==> src/rtl/arbiter_control.sv <==
// arbiter_control -- control FSM for the shared-memory arbiter.
//
// Decides whether the instruction cache or the data cache owns the single
// physical memory port and drives every select of the arbiter datapath mux
// network. One transaction is outstanding at a time; a one-cycle RELEASE gap
// follows each response so the served cache can drop its stale request.
//
// Build option:
//   ARBITER_ROUND_ROBIN_EN  defined   -> ties alternate sides (last_grant_q)
//                           undefined -> data priority with starvation guard
//
// Ports:
//   clk, rst_n            clock, asynchronous active-low reset
//   imem_read             instruction cache read request
//   dmem_read, dmem_write data cache read / write requests
//   mem_resp              physical memory done strobe
//   read_mux_sel[1:0]     0 idle, 1 dmem, 2 imem
//   addr_mux_sel[1:0]     same encoding as read_mux_sel
//   write_mux_sel         1 = pass dmem_write
//   wdata_mux_sel         1 = pass data-cache write data
//   dmem_resp_mux_sel     1 = route mem_resp to data cache
//   imem_resp_mux_sel     1 = route mem_resp to instruction cache
//   dmem_rdata_mux_sel    1 = route mem_rdata to data cache
//   imem_rdata_mux_sel    1 = route mem_rdata to instruction cache
module arbiter_control #(
    parameter int STARVE_LIMIT = 4
) (
    input  logic       clk,
    input  logic       rst_n,
    input  logic       imem_read,
    input  logic       dmem_read,
    input  logic       dmem_write,
    input  logic       mem_resp,
    output logic [1:0] read_mux_sel,
    output logic [1:0] addr_mux_sel,
    output logic       write_mux_sel,
    output logic       wdata_mux_sel,
    output logic       dmem_resp_mux_sel,
    output logic       imem_resp_mux_sel,
    output logic       dmem_rdata_mux_sel,
    output logic       imem_rdata_mux_sel
);

    typedef enum logic [1:0] {
        IDLE    = 2'd0,
        SERVE_D = 2'd1,
        SERVE_I = 2'd2,
        RELEASE = 2'd3
    } state_e;

    state_e state_q, state_d;

    logic d_req, i_req;
    logic tie_grant_i;   // on a tie, 1 = instruction side wins

    assign d_req = dmem_read | dmem_write;
    assign i_req = imem_read;

`ifdef ARBITER_ROUND_ROBIN_EN
    // 1 = instruction side was granted last. Resets to imem so D wins the
    // first tie.
    logic last_grant_q, last_grant_d;

    assign tie_grant_i = ~last_grant_q;

    always_comb begin
        last_grant_d = last_grant_q;
        if (state_q == IDLE && state_d == SERVE_D) last_grant_d = 1'b0;
        if (state_q == IDLE && state_d == SERVE_I) last_grant_d = 1'b1;
    end

    always_ff @(posedge clk or negedge rst_n) begin
        if (!rst_n) last_grant_q <= 1'b1;
        else        last_grant_q <= last_grant_d;
    end
`else
    // Counts data grants won while an instruction request was waiting;
    // saturates so a long data burst cannot wrap it back below the limit.
    logic [3:0] starve_cnt_q, starve_cnt_d;

    assign tie_grant_i = (starve_cnt_q == 4'(STARVE_LIMIT));

    always_comb begin
        starve_cnt_d = starve_cnt_q;
        if (state_q == IDLE && state_d == SERVE_D && i_req && starve_cnt_q != 4'hF)
            starve_cnt_d = starve_cnt_q + 4'd1;
        if (state_q == IDLE && state_d == SERVE_I)
            starve_cnt_d = 4'd0;
    end

    always_ff @(posedge clk or negedge rst_n) begin
        if (!rst_n) starve_cnt_q <= 4'd0;
        else        starve_cnt_q <= starve_cnt_d;
    end
`endif

    always_ff @(posedge clk or negedge rst_n) begin
        if (!rst_n) state_q <= IDLE;
        else        state_q <= state_d;
    end

    // Next state. mem_resp outside SERVE_x is ignored by construction.
    always_comb begin
        state_d = state_q;
        unique case (state_q)
            IDLE: begin
                if (d_req && i_req) state_d = tie_grant_i ? SERVE_I : SERVE_D;
                else if (d_req)     state_d = SERVE_D;
                else if (i_req)     state_d = SERVE_I;
            end
            SERVE_D, SERVE_I: if (mem_resp) state_d = RELEASE;
            RELEASE:          state_d = IDLE;
            default:          state_d = IDLE;
        endcase
    end

    // Moore outputs straight from the state register, so an asynchronous
    // reset drops every select in the same instant.
    always_comb begin
        read_mux_sel       = 2'd0;
        addr_mux_sel       = 2'd0;
        write_mux_sel      = 1'b0;
        wdata_mux_sel      = 1'b0;
        dmem_resp_mux_sel  = 1'b0;
        imem_resp_mux_sel  = 1'b0;
        dmem_rdata_mux_sel = 1'b0;
        imem_rdata_mux_sel = 1'b0;
        case (state_q)
            SERVE_D: begin
                read_mux_sel       = 2'd1;
                addr_mux_sel       = 2'd1;
                write_mux_sel      = 1'b1;
                wdata_mux_sel      = 1'b1;
                dmem_resp_mux_sel  = 1'b1;
                dmem_rdata_mux_sel = 1'b1;
            end
            SERVE_I: begin
                read_mux_sel       = 2'd2;
                addr_mux_sel       = 2'd2;
                imem_resp_mux_sel  = 1'b1;
                imem_rdata_mux_sel = 1'b1;
            end
            default: ;
        endcase
    end

endmodule

==> config.mk <==
export PLATFORM = asap7
export DESIGN_NAME = arbiter_control
export DESIGN_NICKNAME = d
export VERILOG_FILES = /design/src/rtl/arbiter_control.sv
export SDC_FILE = /design/constraint.sdc
export NUM_CORES = 1
export LEC_CHECK = 0
export BUFFER_PORTS_ARGS = -buffer_cell BUFx4_ASAP7_75t_R
export CORE_MARGIN = 1
export CORE_UTILIZATION = 40
export CORNER = BC
export CTS_CLUSTER_DIAMETER = 25
export DETAILED_ROUTE_END_ITERATION = 7
export GPL_ROUTABILITY_DRIVEN = 0
export PLACE_DENSITY = 0.66
export SLEW_MARGIN = 40
export SYNTH_ARGS = -nofsm -noshare
export SYNTH_HDL_FRONTEND = slang
export SYNTH_SLANG_ARGS = --single-unit
==> constraint.sdc <==
# times in ps, capacitances in fF
create_clock -name clk -period 255 [get_ports clk]
set_input_delay 51 -clock clk [delete_from_list [all_inputs] [get_ports clk]]
set_output_delay 51 -clock clk [all_outputs]
set_load 10 [all_outputs]
# Word level (Yosys, flattened, before mapping)
# Index checks and enable logic that the tools add are counted.
# Widths: inputs -> output; s select.
dict set report classes {
  n_eq_ne 7
  addsub 1
  mux 11
  n_reduce_logical 8
  bitwise 1
}
# op count
set op_table {}
lappend op_table {{$mux 2} 5}
lappend op_table {{$mux 4} 2}
lappend op_table {{$eq 2x2->1 const B} 3}
lappend op_table {{$pmux 2 s3} 1}
lappend op_table {{$logic_and 1x1->1} 5}
lappend op_table {{$add 4x1->4 const B} 1}
lappend op_table {{$eq 2x1->1 const B} 2}
lappend op_table {{$eq 4x3->1 const B} 1}
lappend op_table {{$ne 4x4->1 const B} 1}
lappend op_table {{$pmux 2 s2} 1}
lappend op_table {{$logic_not 2->1} 1}
lappend op_table {{$mux 1} 2}
lappend op_table {{$reduce_bool 2->1} 1}
lappend op_table {{$reduce_or 2->1} 1}
lappend op_table {{$or 1x1->1} 1}
dict set report totals {
  out_inout_bits 10
  regBits 6
  wordCells 30
  in_bits 6
}

# Longest topological paths before layout
# Gate-level depths: netlist of the first run.
dict set report depth {
  depth_word 10
  mapped_depth 5
  ltp_nobuf 4
}

# Worst setup path after synthesis of the first run
# OpenSTA, ideal clock, no wires.
dict set report synth_timing {
  kind {register -> output}
  start {register state_q[0]}
  end {output port addr_mux_sel[1]}
  t_arrival_ps 143.5
  setup_slack_ps 60.5
  stages_incl_launch_ff 4
  cell_sequence {DFFASRHQNx1 > INVx1 > NOR2x1 > BUFx2}
}
dict set report synth_between {
  elab_chain_len 2
}
# element line
set synth_lines {}
lappend synth_lines {{start, declared} 51} ;# state_e state_q, state_d;
lappend synth_lines {{start signal, assigned} 99} ;# else state_q <= state_d;
lappend synth_lines {{$eq 2x2->1 or $eq 2x1->1 (tied branches)} 128} ;# case (state_q)
lappend synth_lines {{$pmux 2 s2 *} 128}
lappend synth_lines {{end, declared} 35} ;# output logic [1:0] addr_mux_sel,
# Mark *: on every way between the ends. The rest lies on a longest branch, timed or not.

# Worst setup path in the final report of the first run
dict set report layout_timing {
  start {register state_q[0]}
  end {output port read_mux_sel[0]}
}
dict set report layout_between {
  elab_chain_len 2
}
# element line
set layout_lines {}
lappend layout_lines {{$eq 2x2->1 or $eq 2x1->1 (tied branches)} 128}
lappend layout_lines {{$pmux 2 s2 *} 128}
lappend layout_lines {{end, declared} 34} ;# output logic [1:0] read_mux_sel,
# Marked as above.

==> results_tabular.tex, run 1 <==
\begin{tabular}{lr}
\hline
Metric & Value \\
\hline
\multicolumn{2}{l}{\textbf{Final layout}} \\
\quad Share of final-layout standard cells stronger than drive strength 1 & a little under half \\
\quad Fill cell total of the finished layout & 83 \\
\quad Multi-input logic area & 3.08 µm² \\
\quad Antenna Diode Count & 0 \\
\quad Share of the core filled with cells & 55.6\% \\
\quad Area delta synth->final & 29.4\% \\
\quad Final Net Count & 72 \\
\quad Final standard cell count with taps included and fillers excluded & 92 \\
\quad FF+latch area & 2.27 µm² \\
\multicolumn{2}{l}{\textbf{STA}} \\
\quad Final WS setup & 54.4 ps \\
\quad Final clock skew & 1.24 ps \\
\quad Actual slew at the worst max-slew pin & 56.2 ps \\
\quad Setup Viol. Count Final & 0 \\
\quad Number of failing hold endpoints at the final stage & 0 \\
\quad Unrepaired setup endpoints after global routing & no \\
\quad Final Max Slew Viols & 0 \\
\quad Tmin final & 201 ps \\
\quad Ratio of final minimum period to clock period & 78.7\% \\
\quad Accumulated negative setup slack & 0 ps \\
\quad Top achievable clock speed & 4980 MHz \\
\quad Headroom to the max-slew limit & 82.4\% \\
\multicolumn{2}{l}{\textbf{Placed design}} \\
\quad Post-Place Worst Slack & 83.9 ps \\
\quad Number of buffers inserted by port buffering & 15 \\
\quad Detailed placer's ending HPWL & about 90 µm \\
\quad Cells after DPL & 89 \\
\multicolumn{2}{l}{\textbf{Clock tree}} \\
\quad Quantity of gates resized following cts & 0 \\
\quad Clk slew on worst S/H paths & 9 ps \\
\quad Clock insertion delay at the later pin of the skew report & 26 ps \\
\quad Clock tree from TritonCTS & done \\
\quad Clock tree root driver cell & BUFx2\_ASAP7\_75t\_R \\
\quad Count of buffers added by post-CTS timing repair for setup & 0 \\
\quad Clock tree sinks & 6 \\
\quad Cts bufs inserted & 3 \\
\quad Number of buffers on the longest clock path & 2 \\
\quad CTS H-tree depth & 1 \\
\quad Hold-fix buffer count after cts & 0 \\
\multicolumn{2}{l}{\textbf{Global routing}} \\
\quad GR M3 Demand/Resource & 6.58\% \\
\quad Most used routing layer & M2 \\
\quad Global-route M2 utilization & 9.66\% \\
\quad Global-route total usage across every layer & 4.28\% \\
\quad Number of global-route vias before repair & 457 \\
\quad Overflow after GRT & 0 \\
\quad Wire length of the first global-routing pass & 189 µm \\
\quad GRT M4 Usage & 1.55\% \\
\quad Largest net degree at the start of global routing & 9 \\
\multicolumn{2}{l}{\textbf{Critical path}} \\
\quad Reg-to-reg startpoint & starve\_cnt\_q[0]\$\_DFFE\_PN0P\_ \\
\quad Worst setup EP type & output port \\
\quad Path depth of the worst reg2reg path & 4 \\
\quad Worst R2R Setup Slack & 88 ps \\
\quad Cell with the largest stage delay on the worst path & DFFASRHQNx1\_ASAP7\_75t\_R \\
\quad Kind of critical path & reg2out \\
\quad Reg-to-reg critical path endpoint & starve\_cnt\_q[1]\$\_DFFE\_PN0P\_ \\
\quad Stage delay of the slowest cell on the critical path & 57 ps \\
\quad Worst Path Arrival & 150 ps \\
\quad Data required, critical path & 204 ps \\
\quad Cell-by-cell listing of the critical path & INVx1, AND2x2, BUFx4 \\
\quad Startpoint type of the worst setup path & flip-flop \\
\quad CP max FO & 6 \\
\multicolumn{2}{l}{\textbf{Synth}} \\
\quad Synthesized area per cell & 0.127 µm² \\
\quad Fraction of synthesized cell area taken by the top area cell type & a little over a third \\
\quad Unique masters post-synth & 22 \\
\quad Post-synthesis cell count & 51 \\
\quad Number of storage elements in the synthesis netlist & 6 \\
\quad Syn. warnings & 1 \\
\quad Sequential fraction of the synthesis area & 35.1\% \\
\quad Cell taking the most area after synthesis & DFFASRHQNx1\_ASAP7\_75t\_R \\
\quad Synthesized area & 6.49 µm² \\
\quad Top area cells in the synthesized netlist & DFFASRHQNx1\_ASAP7\_75t\_R, BUFx2\_ASAP7\_75t\_R, OR4x1\_ASAP7\_75t\_R, BUFx6f\_ASAP7\_75t\_R, AO21x1\_ASAP7\_75t\_R \\
\multicolumn{2}{l}{\textbf{Detailed routing}} \\
\quad Drc violations & 0 \\
\quad Post-DR wirelength/cell & 1.17 µm \\
\quad Via-per-instance ratio & 5.08 \\
\quad Final wirelength & about 110 µm \\
\quad Iteration-0 DRC count of the detailed router & 5 \\
\quad Number of detailed-routing iterations run before antenna repair & 2 \\
\quad Total vias in the final route & 467 \\
\quad Residual antenna-violating net count after detailed routing & 0 \\
\multicolumn{2}{l}{\textbf{Outcome}} \\
\quad Result of the run & completed \\
\multicolumn{2}{l}{\textbf{Power and ir drop}} \\
\quad Sequential share of power & between 20\% and 30\% \\
\quad Leak pwr & 0.00427 µW \\
\quad Internal cell power & 181 µW \\
\quad P per Cell Area & 46800 nW/µm² \\
\quad Switching power & 212 µW \\
\quad Portion of total power attributed to combinational logic & 66.3\% \\
\quad Portion of total power attributed to the clock network & 7.2\% \\
\quad Proportion of total power due to net switching & between 50\% and 60\% \\
\quad Max VDD drop & 12.2 mV \\
\quad Overall power & approximately 390 µW \\
\multicolumn{2}{l}{\textbf{Floorplan}} \\
\quad Full die area & 36.3 µm² \\
\quad Standard-cell row count & 14 \\
\quad Chip width & 6.03 µm \\
\quad Initial Util & 43.0\% \\
\quad Core area & 15.1 µm² \\
\quad Number of ports placed on the die boundary & 16 \\
\quad Height of the chip & 6.03 µm \\
\multicolumn{2}{l}{\textbf{Job}} \\
\quad Number of max-cap violations & 0 \\
\multicolumn{2}{l}{\textbf{Worst hold path}} \\
\quad Worst hold-check path type & in2async \\
\hline
\end{tabular}
area by class of cell:
class / instances / share of cell area, %
multi-input cells: 29 / 36.6
flip-flops and latches: 6 / 27.1
repair buffers: 15 / 18.2
well taps: 28 / 9.72
tie cells: 6 / 3.13
clock buffers: 3 / 2.60
inverters: 5 / 2.60
through the flow:
| stage | hold slack (ps) | cell area, µm² |
|---|---|---|
| detailed placement | 49.4 | 8.18 |
| CTS | 22.0 | 8.40 |
| floorplan | 34.1 | 6.71 |
| finish | 21.9 | 8.40 |
| global route | 20.9 | 8.40 |
| global placement | 49.6 | 8.18 |
worst max-delay path: cells and delay by family (launching register included):
family	cells	cell delay (ps)
flip-flops	1	57
buffers and inverters	2	44
AND/OR/NAND/NOR	1	21
registers in the layout (all words and copies together), names as in the netlist:
name          flops
starve_cnt_q      4
state_q           2
per-layer routing:
metal	up-vias	routed length, µm
M2	243	47
M1	186	-
M4	11	8
M7	-	0
M5	0	9
M3	27	43
M6	0	0
worst max path at each step:
stage / startpoint / to / cells past startpoint
2_1_floorplan: state_q[0]$_DFF_PN0_ / addr_mux_sel[1] / 3
3_3_place_gp: state_q[0]$_DFF_PN0_ / dmem_rdata_mux_sel / 3
3_5_place_dp: state_q[0]$_DFF_PN0_ / read_mux_sel[0] / 3
4_1_cts: state_q[0]$_DFF_PN0_ / read_mux_sel[0] / 3
5_1_grt: state_q[0]$_DFF_PN0_ / wdata_mux_sel / 3
6_report: state_q[0]$_DFF_PN0_ / read_mux_sel[0] / 3
synth_stat cells, drive strengths merged:
cell	instances
NAND3	1
NOR2	3
OR4	5
AND2	3
AND4	1
DFFASRHQN	6
NAND2	4
OAI21	2
OA21	1
OA211	1
AND3	3
AOI22	1
TIEHI	1
INV	5
AO21	3
AO32	1
BUF	10
power by group through the flow:
stage	sequential, µW	combinational [µW]	clock, µW
after floorplan	88.6	251	0
after global routing	107	268	30.0
after detailed placement	105	262	0
final	104	261	28.3
after global placement	105	261	0
after CTS	104	262	28.4
kinds of logic after synthesis:
family	count (synthesis)	synth area share, %
flops	6	35.1
buf+inv	15	16.9
compound gates	9	15.3
simple gates	20	32.1
other cells	1	0.674
cells in the final DEF (no fill, tap or decap):
cell type and instances:
AND2x2_ASAP7_75t_R 2, OA211x2_ASAP7_75t_R 1, OAI21x1_ASAP7_75t_R 2, BUFx2_ASAP7_75t_R 3
OA21x2_ASAP7_75t_R 1, AO21x1_ASAP7_75t_R 3, NAND2x1_ASAP7_75t_R 3, AND3x1_ASAP7_75t_R 1
BUFx4_ASAP7_75t_R 15, OR4x1_ASAP7_75t_R 4, DFFASRHQNx1_ASAP7_75t_R 6, AND2x4_ASAP7_75t_R 1
OR4x2_ASAP7_75t_R 1, NAND3x1_ASAP7_75t_R 1, AND3x2_ASAP7_75t_R 2, AOI22x1_ASAP7_75t_R 1
AO32x2_ASAP7_75t_R 1, NAND2x2_ASAP7_75t_R 1, TIEHIx1_ASAP7_75t_R 6, NOR2x1_ASAP7_75t_R 3
INVx1_ASAP7_75t_R 5, AND4x2_ASAP7_75t_R 1
Note: power is estimated with default switching activity, not from simulation.
==> run 2: changes to the inputs <==
--- a/config.mk
+++ b/config.mk
@@ -12,7 +12,7 @@
 export CTS_CLUSTER_DIAMETER = 25
 export DETAILED_ROUTE_END_ITERATION = 7
 export GPL_ROUTABILITY_DRIVEN = 0
-export PLACE_DENSITY = 0.66
+export PLACE_DENSITY = 0.68
 export SLEW_MARGIN = 40
 export SYNTH_ARGS = -nofsm -noshare
 export SYNTH_HDL_FRONTEND = slang
==> constraint.sdc (replaced) <==
# times in ps, capacitances in fF
create_clock -name clk -period 184 [get_ports clk]
set_input_delay 36.8 -clock clk [delete_from_list [all_inputs] [get_ports clk]]
set_output_delay 36.8 -clock clk [all_outputs]
set_load 10 [all_outputs]
==> run 2 against run 1 <==
  * Clock-buffer cell count unchanged
  * Sequential share of layout area down 1.1 points
  * Design area up 4.2%
  * Register-to-register slack worse by 69 ps
  * Clock power up 39%
  * Critical endpoint unchanged
==> results_tabular.tex, run 2 (synthesized netlist as in run 1, its figures left out) <==
\begin{tabular}{lr}
\hline
Metric & Value \\
\hline
\multicolumn{2}{l}{\textbf{Final layout}} \\
\quad Commonest non-fill, non-tap cells in the layout & BUFx4\_ASAP7\_75t\_R, DFFASRHQNx1\_ASAP7\_75t\_R, TIEHIx1\_ASAP7\_75t\_R, INVx1\_ASAP7\_75t\_R \\
\quad Biggest register & starve\_cnt\_q \\
\quad Post-route standard cell area excluding fillers & 8.75 µm² (+4.2\%) \\
\quad Leading registers by flop count & starve\_cnt\_q x4, state\_q x2 \\
\quad Antenna Diode Count & 0 (unchanged) \\
\quad Most common cell after layout, fill and taps aside & BUFx4\_ASAP7\_75t\_R \\
\quad Final Net Count & 76 (+5.6\%) \\
\quad Fill cell total of the finished layout & 90 (+8.4\%) \\
\quad Area delta synth->final & 34.8\% \\
\quad Flip-flop count of the largest register after layout & 4 (unchanged) \\
\quad Share of final-layout standard cells stronger than drive strength 1 & 48.5\% (+3.2 points) \\
\multicolumn{2}{l}{\textbf{Detailed routing}} \\
\quad Top Metal Used & M5 \\
\quad Total vias in the final route & 493 (+5.6\%) \\
\quad M2 wire length & 39 µm (-17\%) \\
\quad Residual antenna-violating net count after detailed routing & 0 (unchanged) \\
\quad Final wirelength & 108 µm (unchanged) \\
\quad Via-per-instance ratio & 5.14 (+1.2\%) \\
\quad Post-DR wirelength/cell & 1.13 µm (-4.2\%) \\
\quad Drc violations & 0 (unchanged) \\
\quad Number of detailed-routing iterations run before antenna repair & 2 (unchanged) \\
\quad Iteration-0 DRC count of the detailed router & 8 (+3) \\
\quad Detailed-routed wire length on M4 & 11 µm (+38\%) \\
\quad Routed length on M3 & 47 µm (+9.3\%) \\
\multicolumn{2}{l}{\textbf{Critical path}} \\
\quad CP max FO & 6 (unchanged) \\
\quad Cell with the largest stage delay on the worst path & DFFASRHQNx1\_ASAP7\_75t\_R \\
\quad Cell-by-cell listing of the critical path & INVx1, AND2x2, BUFx4 \\
\quad Number of gates on the worst path with buffers counted & 3 (unchanged) \\
\quad Stage delay of the slowest cell on the critical path & 42 ps (-15 ps) \\
\quad Worst Path Arrival & 130 ps (-20 ps) \\
\quad Startpoint type of the worst setup path & flip-flop \\
\quad Dominant delay contributor by cell family on the critical path & flip-flops \\
\quad Kind of critical path & reg2out \\
\quad Worst setup EP type & output port \\
\quad Data required, critical path & 147 ps (-57 ps) \\
\quad Path depth of the worst reg2reg path & 5 (+1) \\
\quad Crit path buffers/inverters & 2 (unchanged) \\
\multicolumn{2}{l}{\textbf{STA}} \\
\quad Final Max Slew Viols & 0 (unchanged) \\
\quad Top achievable clock speed & around 6000 MHz \\
\quad Tmin final & 167 ps \\
\quad Accumulated negative setup slack & 0 ps (unchanged) \\
\quad Actual slew at the worst max-slew pin & 41.2 ps (-15.0 ps) \\
\quad Ratio of final minimum period to clock period & 90.7\% \\
\quad Setup Viol. Count Final & 0 (unchanged) \\
\quad Number of failing hold endpoints at the final stage & 0 (unchanged) \\
\quad Unrepaired setup endpoints after global routing & no \\
\quad Final clock skew & 1.12 ps (-0.129 ps) \\
\quad Headroom to the max-slew limit & 87.1\% (+4.7 points) \\
\multicolumn{2}{l}{\textbf{Clock tree}} \\
\quad Clock tree sinks & 6 (unchanged) \\
\quad Cts bufs inserted & 3 (unchanged) \\
\quad Clock tree root driver cell & BUFx2\_ASAP7\_75t\_R \\
\quad Clock tree from TritonCTS & done \\
\quad Number of buffers on the longest clock path & 2 (unchanged) \\
\quad Clk slew on worst S/H paths & 9 ps (about the same) \\
\quad CTS H-tree depth & 1 (unchanged) \\
\quad Quantity of gates resized following cts & 0 (unchanged) \\
\quad Clock insertion delay at the later pin of the skew report & 26 ps (about the same) \\
\multicolumn{2}{l}{\textbf{Floorplan}} \\
\quad Number of ports placed on the die boundary & 16 (unchanged) \\
\quad Chip width & 6.03 µm (unchanged) \\
\quad Initial Util & 43.0\% (unchanged) \\
\quad Standard-cell row count & 14 (unchanged) \\
\quad Core area & 15.1 µm² (unchanged) \\
\quad Height of the chip & 6.03 µm (unchanged) \\
\quad Full die area & 36.3 µm² (unchanged) \\
\multicolumn{2}{l}{\textbf{Global routing}} \\
\quad Largest net degree at the start of global routing & 8 (-1) \\
\quad Global-route total usage across every layer & 4.30\% (+0.018 points) \\
\quad Number of global-route vias before repair & 449 (-1.8\%) \\
\quad Overflow after GRT & 0 (unchanged) \\
\quad Wire length of the first global-routing pass & 184 µm (-2.6\%) \\
\multicolumn{2}{l}{\textbf{Outcome}} \\
\quad Result of the run & completed \\
\multicolumn{2}{l}{\textbf{Power and ir drop}} \\
\quad P per Cell Area & 65100 nW/µm² (+39\%) \\
\quad Leak pwr & 0.00453 µW (+6.0\%) \\
\quad Max VDD drop & 16.3 mV (+34\%) \\
\multicolumn{2}{l}{\textbf{Worst hold path}} \\
\quad Worst hold-check path type & in2async \\
\multicolumn{2}{l}{\textbf{Placed design}} \\
\quad Number of buffers inserted by port buffering & 15 (unchanged) \\
\quad Placed standard-cell area & 8.35 µm² (+2.1\%) \\
\quad Detailed placer's ending HPWL & 86.6 µm (-4.7\%) \\
\multicolumn{2}{l}{\textbf{Job}} \\
\quad Number of max-cap violations & 0 (unchanged) \\
\hline
\end{tabular}
==> run 2: cell types whose count changed in the layout (fill, tap and decap cells not counted), sizes merged <==
cell	change
BUF	+4
==> run 2: what timing repair did <==
action                                  4_1_cts  5_1_grt
hold buffers                                  0        0
pin swaps                                     0        0
setup buffers                                 1        1
endpoints found under the setup margin       10        5
==> run 2: power breakdown <==
group | internal, µW | leakage [µW] | switching [µW]
registers | 90.0 | 0.000718 | 27.7
logic | 160 | 0.00368 | 252
clock network | 21.6 | 0.000130 | 17.8
==> run 2: metal layers <==
metal | GRT usage [%] | vias to the layer above
M1 | - | 194
M7 | 0 | -
M4 | 2.15 | 11
M3 | 6.58 | 32
M6 | 0 | 0
M5 | 3.93 | 0
M2 | 8.98 | 256
==> run 2: area by class of cell <==
class	instances	area, µm²	share of cell area (%)
inverters	5	0.219	2.50
clock buffers	3	0.219	2.50
flip-flops and latches	6	2.27	26.0
multi-input cells	29	3.08	35.2
well taps	28	0.816	9.33
tie cells	6	0.262	3.00
repair buffers	19	1.88	21.5
==> run 2: per-stage QoR <==
step | total power [µW] | hold slack (ps) | utilization (%) | std cells | setup WS (ps)
after CTS | 565 | 7.79 | 57.3 | 95 | 3.74
final | 569 | 7.79 | 57.9 | 96 | 17.2
after detailed placement | 519 | 39.3 | 55.3 | 91 | 27.0
after global placement | 519 | 39.0 | 55.3 | 91 | 28.4
after floorplan | 471 | 19.9 | - | 56 | 3.66
after global routing | 586 | 7.20 | 57.9 | 96 | 12.9
==> run 2: final timing paths <==
kind / endpoint / slack [ps] / startpoint
worst max-delay path: read_mux_sel[0] / 17 / state_q[0]$_DFF_PN0_
worst min-delay path: starve_cnt_q[3]$_DFFE_PN0P_ / 8 / rst_n
worst max register to register: starve_cnt_q[2]$_DFFE_PN0P_ / 20 / state_q[1]$_DFF_PN0_
worst min register to register: starve_cnt_q[3]$_DFFE_PN0P_ / 51 / starve_cnt_q[3]$_DFFE_PN0P_
max in group asynchronous: starve_cnt_q[2]$_DFFE_PN0P_ / 165 / rst_n
min in group clk: starve_cnt_q[3]$_DFFE_PN0P_ / 36 / dmem_write
==> run 2: worst reg2reg max path: stages, from the launching register on <==
cell and delay, ps:
DFFASRHQNx1_ASAP7_75t_R 49, BUFx3_ASAP7_75t_R 21, NAND3x1_ASAP7_75t_R 17, OR4x1_ASAP7_75t_R 34, NAND2x1_ASAP7_75t_R 9, OA211x2_ASAP7_75t_R 20
==> run 3: changes to the inputs <==
--- a/config.mk
+++ b/config.mk
@@ -5,6 +5,7 @@
 export SDC_FILE = /design/constraint.sdc
 export NUM_CORES = 1
 export LEC_CHECK = 0
+export ABC_AREA = 1
 export BUFFER_PORTS_ARGS = -buffer_cell BUFx4_ASAP7_75t_R
 export CORE_MARGIN = 1
 export CORE_UTILIZATION = 40
@@ -12,7 +13,8 @@
 export CTS_CLUSTER_DIAMETER = 25
 export DETAILED_ROUTE_END_ITERATION = 7
 export GPL_ROUTABILITY_DRIVEN = 0
-export PLACE_DENSITY = 0.68
+export PLACE_DENSITY = 0.67
+export SKIP_LAST_GASP = 1
 export SLEW_MARGIN = 40
 export SYNTH_ARGS = -nofsm -noshare
 export SYNTH_HDL_FRONTEND = slang
==> run 3 against run 2 <==
  * Clock-buffer cell count did not move
  * Global-route usage fell by 0.35 points
  * Combinational power rose by 4%
  * Setup slack got worse by 12 ps
  * Critical path type unchanged
==> results_tabular.tex, run 3 <==
\begin{tabular}{lr}
\hline
Metric & Value \\
\hline
\multicolumn{2}{l}{\textbf{Outcome}} \\
\quad Result of the run & completed \\
\multicolumn{2}{l}{\textbf{Clock tree}} \\
\quad Clock tree from TritonCTS & done \\
\quad Number of buffers on the longest clock path & 2 (unchanged) \\
\quad CTS H-tree depth & 1 (unchanged) \\
\quad Clock tree root driver cell & BUFx2\_ASAP7\_75t\_R \\
\quad Cts bufs inserted & 3 (unchanged) \\
\quad Clock insertion delay at the later pin of the skew report & 26 ps (about the same) \\
\quad Clock tree sinks & 6 (unchanged) \\
\quad Clk slew on worst S/H paths & 9 ps (about the same) \\
\multicolumn{2}{l}{\textbf{Detailed routing}} \\
\quad Detailed-routed wire length on M4 & 9 µm (-18\%) \\
\quad Total vias in the final route & 486 (-1.4\%) \\
\quad Final wirelength & 113 µm (+4.6\%) \\
\quad Routed length on M3 & 53 µm (+13\%) \\
\quad Via-per-instance ratio & 4.67 (-9.0\%) \\
\quad Residual antenna-violating net count after detailed routing & 0 (unchanged) \\
\quad Iteration-0 DRC count of the detailed router & 6 (-2) \\
\quad Drc violations & 0 (unchanged) \\
\quad M2 wire length & 39 µm (unchanged) \\
\quad Post-DR wirelength/cell & 1.09 µm (-3.4\%) \\
\quad Number of detailed-routing iterations run before antenna repair & 2 (unchanged) \\
\multicolumn{2}{l}{\textbf{Global routing}} \\
\quad Global-route total usage across every layer & 3.95\% (-0.35 points) \\
\quad Largest net degree at the start of global routing & 9 (+1) \\
\quad Number of global-route vias before repair & 506 (+13\%) \\
\quad Wire length of the first global-routing pass & 197 µm (+7.1\%) \\
\quad Overflow after GRT & 0 (unchanged) \\
\multicolumn{2}{l}{\textbf{Synth}} \\
\quad Cell taking the most area after synthesis & DFFASRHQNx1\_ASAP7\_75t\_R \\
\quad Main flop type after synthesis & DFFASRHQNx1\_ASAP7\_75t\_R \\
\quad Most used standard cell by instance count after synthesis & BUFx2\_ASAP7\_75t\_R \\
\quad Top area cells in the synthesized netlist & DFFASRHQNx1\_ASAP7\_75t\_R, NOR2x2\_ASAP7\_75t\_R, BUFx2\_ASAP7\_75t\_R, OAI21x1\_ASAP7\_75t\_R, NAND2x1\_ASAP7\_75t\_R \\
\quad Fraction of registers with async set/reset & 100\% (unchanged) \\
\quad Fraction of synthesized cell area taken by the top area cell type & 30.2\% (-4.8 points) \\
\quad Sequential fraction of the synthesis area & 30.2\% (-4.8 points) \\
\quad Unique masters post-synth & 18 (-18\%) \\
\quad List of most frequent post-synthesis cells & BUFx2\_ASAP7\_75t\_R, DFFASRHQNx1\_ASAP7\_75t\_R \\
\quad Syn. warnings & 1 (unchanged) \\
\quad Post-synthesis cell count & 58 (+14\%) \\
\quad Number of storage elements in the synthesis netlist & 6 (unchanged) \\
\quad Synthesized area per cell & 0.130 µm² (+2.0\%) \\
\quad Synthesized area & 7.52 µm² (+16\%) \\
\multicolumn{2}{l}{\textbf{STA}} \\
\quad Number of failing hold endpoints at the final stage & 0 (unchanged) \\
\quad Setup Viol. Count Final & 0 (unchanged) \\
\quad Unrepaired setup endpoints after global routing & no \\
\quad Accumulated negative setup slack & 0 ps (unchanged) \\
\quad Tmin final & 179 ps (+12.3 ps) \\
\quad Ratio of final minimum period to clock period & 97.4\% (+6.7 points) \\
\quad Final Max Slew Viols & 0 (unchanged) \\
\quad Final clock skew & 1.20 ps (+0.0817 ps) \\
\quad Headroom to the max-slew limit & 86.0\% (-1.1 points) \\
\quad Top achievable clock speed & 5580 MHz (-6.9\%) \\
\quad Actual slew at the worst max-slew pin & 44.9 ps (+3.68 ps) \\
\multicolumn{2}{l}{\textbf{Placed design}} \\
\quad Detailed placer's ending HPWL & 101 µm (+17\%) \\
\quad Number of buffers inserted by port buffering & 15 (unchanged) \\
\quad Cells after DPL & 100 (+9.9\%) \\
\multicolumn{2}{l}{\textbf{Power and ir drop}} \\
\quad Overall power & 585 µW (+2.8\%) \\
\quad Proportion of total power due to net switching & 57.2\% (+4.8 points) \\
\quad Sequential share of power & 20.5\% (-0.2 points) \\
\quad Max VDD drop & 14.4 mV (-12\%) \\
\quad Leak pwr & 0.00498 µW (+10\%) \\
\quad P per Cell Area & 59300 nW/µm² (-8.9\%) \\
\quad Portion of total power attributed to combinational logic & 73.0\% (+0.6 points) \\
\quad Switching power & 334 µW (+12\%) \\
\quad Internal cell power & 251 µW (-7.6\%) \\
\quad Portion of total power attributed to the clock network & 6.5\% (-0.4 points) \\
\multicolumn{2}{l}{\textbf{Critical path}} \\
\quad Worst setup EP type & output port \\
\quad Data required, critical path & 147 ps (about the same) \\
\quad Worst Path Arrival & 142 ps (+12 ps) \\
\quad Path depth of the worst reg2reg path & 7 (+2) \\
\quad CP max FO & 8 (+2) \\
\quad Startpoint type of the worst setup path & flip-flop \\
\quad Kind of critical path & reg2out \\
\multicolumn{2}{l}{\textbf{Floorplan}} \\
\quad Core area & 17.3 µm² (+14\%) \\
\quad Standard-cell row count & 15 (+1) \\
\quad Chip width & 6.34 µm (+5.1\%) \\
\quad Height of the chip & 6.34 µm (+5.1\%) \\
\quad Initial Util & 43.5\% (+0.59 points) \\
\quad Full die area & 40.1 µm² (+11\%) \\
\quad Number of ports placed on the die boundary & 16 (unchanged) \\
\multicolumn{2}{l}{\textbf{Final layout}} \\
\quad Final standard cell count with taps included and fillers excluded & 104 (+8.3\%) \\
\quad Final Net Count & 82 (+7.9\%) \\
\quad Biggest register & starve\_cnt\_q \\
\quad Most common cell after layout, fill and taps aside & BUFx4\_ASAP7\_75t\_R \\
\quad Fill cell total of the finished layout & 103 (+14\%) \\
\quad Leading registers by flop count & starve\_cnt\_q x4, state\_q x2 \\
\quad Commonest non-fill, non-tap cells in the layout & BUFx4\_ASAP7\_75t\_R, DFFASRHQNx1\_ASAP7\_75t\_R, TIEHIx1\_ASAP7\_75t\_R \\
\quad Flip-flop count of the largest register after layout & 4 (unchanged) \\
\quad Area delta synth->final & 31.2\% \\
\quad Share of final-layout standard cells stronger than drive strength 1 & 51.4\% (+2.8 points) \\
\quad Antenna Diode Count & 0 (unchanged) \\
\multicolumn{2}{l}{\textbf{Job}} \\
\quad Number of max-cap violations & 0 (unchanged) \\
\multicolumn{2}{l}{\textbf{Worst hold path}} \\
\quad Worst hold-check path type & in2async \\
\hline
\end{tabular}
## run 3: changes by cell type after synthesis, sizes merged, moves of 2 or more
| cell | delta |
|---|---|
| AO221 | +2 |
| INV | +4 |
| AND3 | -2 |
| BUF | -2 |
| OR4 | -5 |
| NOR2 | +6 |
| NAND2 | +4 |
| AO21 | -3 |
| OAI21 | +3 |
## run 3: power groups by stage
stage,combinational [µW],clock [µW],sequential (µW)
floorplan,361,0,121
global placement,419,0,124
detailed placement,420,0,125
CTS,420,38.6,124
global route,440,40.3,122
finish,427,38.0,120
## run 3: area by class of cell
class | count | area [µm²] | area share (%)
Tap cell | 30 | 0.875 | 8.86
Inverter | 9 | 0.452 | 4.58
Tie cell | 6 | 0.262 | 2.66
Sequential cell | 6 | 2.27 | 23.0
Timing Repair Buffer | 16 | 1.62 | 16.4
Clock buffer | 3 | 0.219 | 2.22
Multi-Input combinational cell | 34 | 4.17 | 42.2
## run 3: what timing repair did
item | 4_1_cts | 5_1_grt
hold buffers | 0 | 0
resized for setup | 0 | 0
setup buffers | 0 | 1
setup endpoints to repair | 0 | 10
## run 3: worst paths after layout
check	start	to	slack (ps)
max reg2reg	starve_cnt_q[0]$_DFFE_PN0P_	starve_cnt_q[1]$_DFFE_PN0P_	25
max	state_q[1]$_DFF_PN0_	dmem_rdata_mux_sel	5
min in group clk	mem_resp	state_q[1]$_DFF_PN0_	34
max in group asynchronous	rst_n	state_q[1]$_DFF_PN0_	165
min reg2reg	starve_cnt_q[0]$_DFFE_PN0P_	starve_cnt_q[0]$_DFFE_PN0P_	47
min	rst_n	starve_cnt_q[0]$_DFFE_PN0P_	8
## run 3: layer usage
| layer | vias to the layer above | global-route usage, % | part of all wire (%) |
|---|---|---|---|
| M7 | - | 0 | 0 |
| M6 | 0 | 0 | 0 |
| M5 | 0 | 2.74 | 9.7 |
| M4 | 13 | 2.89 | 8.0 |
| M3 | 22 | 6.88 | 47 |
| M2 | 252 | 7.26 | 35 |
| M1 | 199 | - | - |
## run 3: stage by stage
stage / instance area, µm² / setup slack, ps / hold WS (ps) / utilization (%)
global route: 9.87 / 1.59 / 7.44 / 57.1
floorplan: 7.74 / 8.18 / 19.9 / -
finish: 9.87 / 4.86 / 8.31 / 57.1
CTS: 9.78 / 2.65 / 8.22 / 56.6
detailed placement: 9.56 / 26.2 / 39.2 / 55.4
global placement: 9.56 / 27.4 / 39.3 / 55.4
## run 3: critical path, cell delays in order, from the launching register on
cell	delay [ps]
DFFASRHQNx1_ASAP7_75t_R	57
AND2x2_ASAP7_75t_R	29
BUFx4_ASAP7_75t_R	29
## run 3: cell families (layout without fill, tap and decap cells)
logic type             after synthesis  after routing  share of synthesized area, %
other                                1              6                         0.581
AO/OA/AOI/OAI                        9              9                          15.3
AND/OR/NAND/NOR                     25             25                          40.1
buffers and inverters               17             28                          13.8
flip-flops                           6              6                          30.2
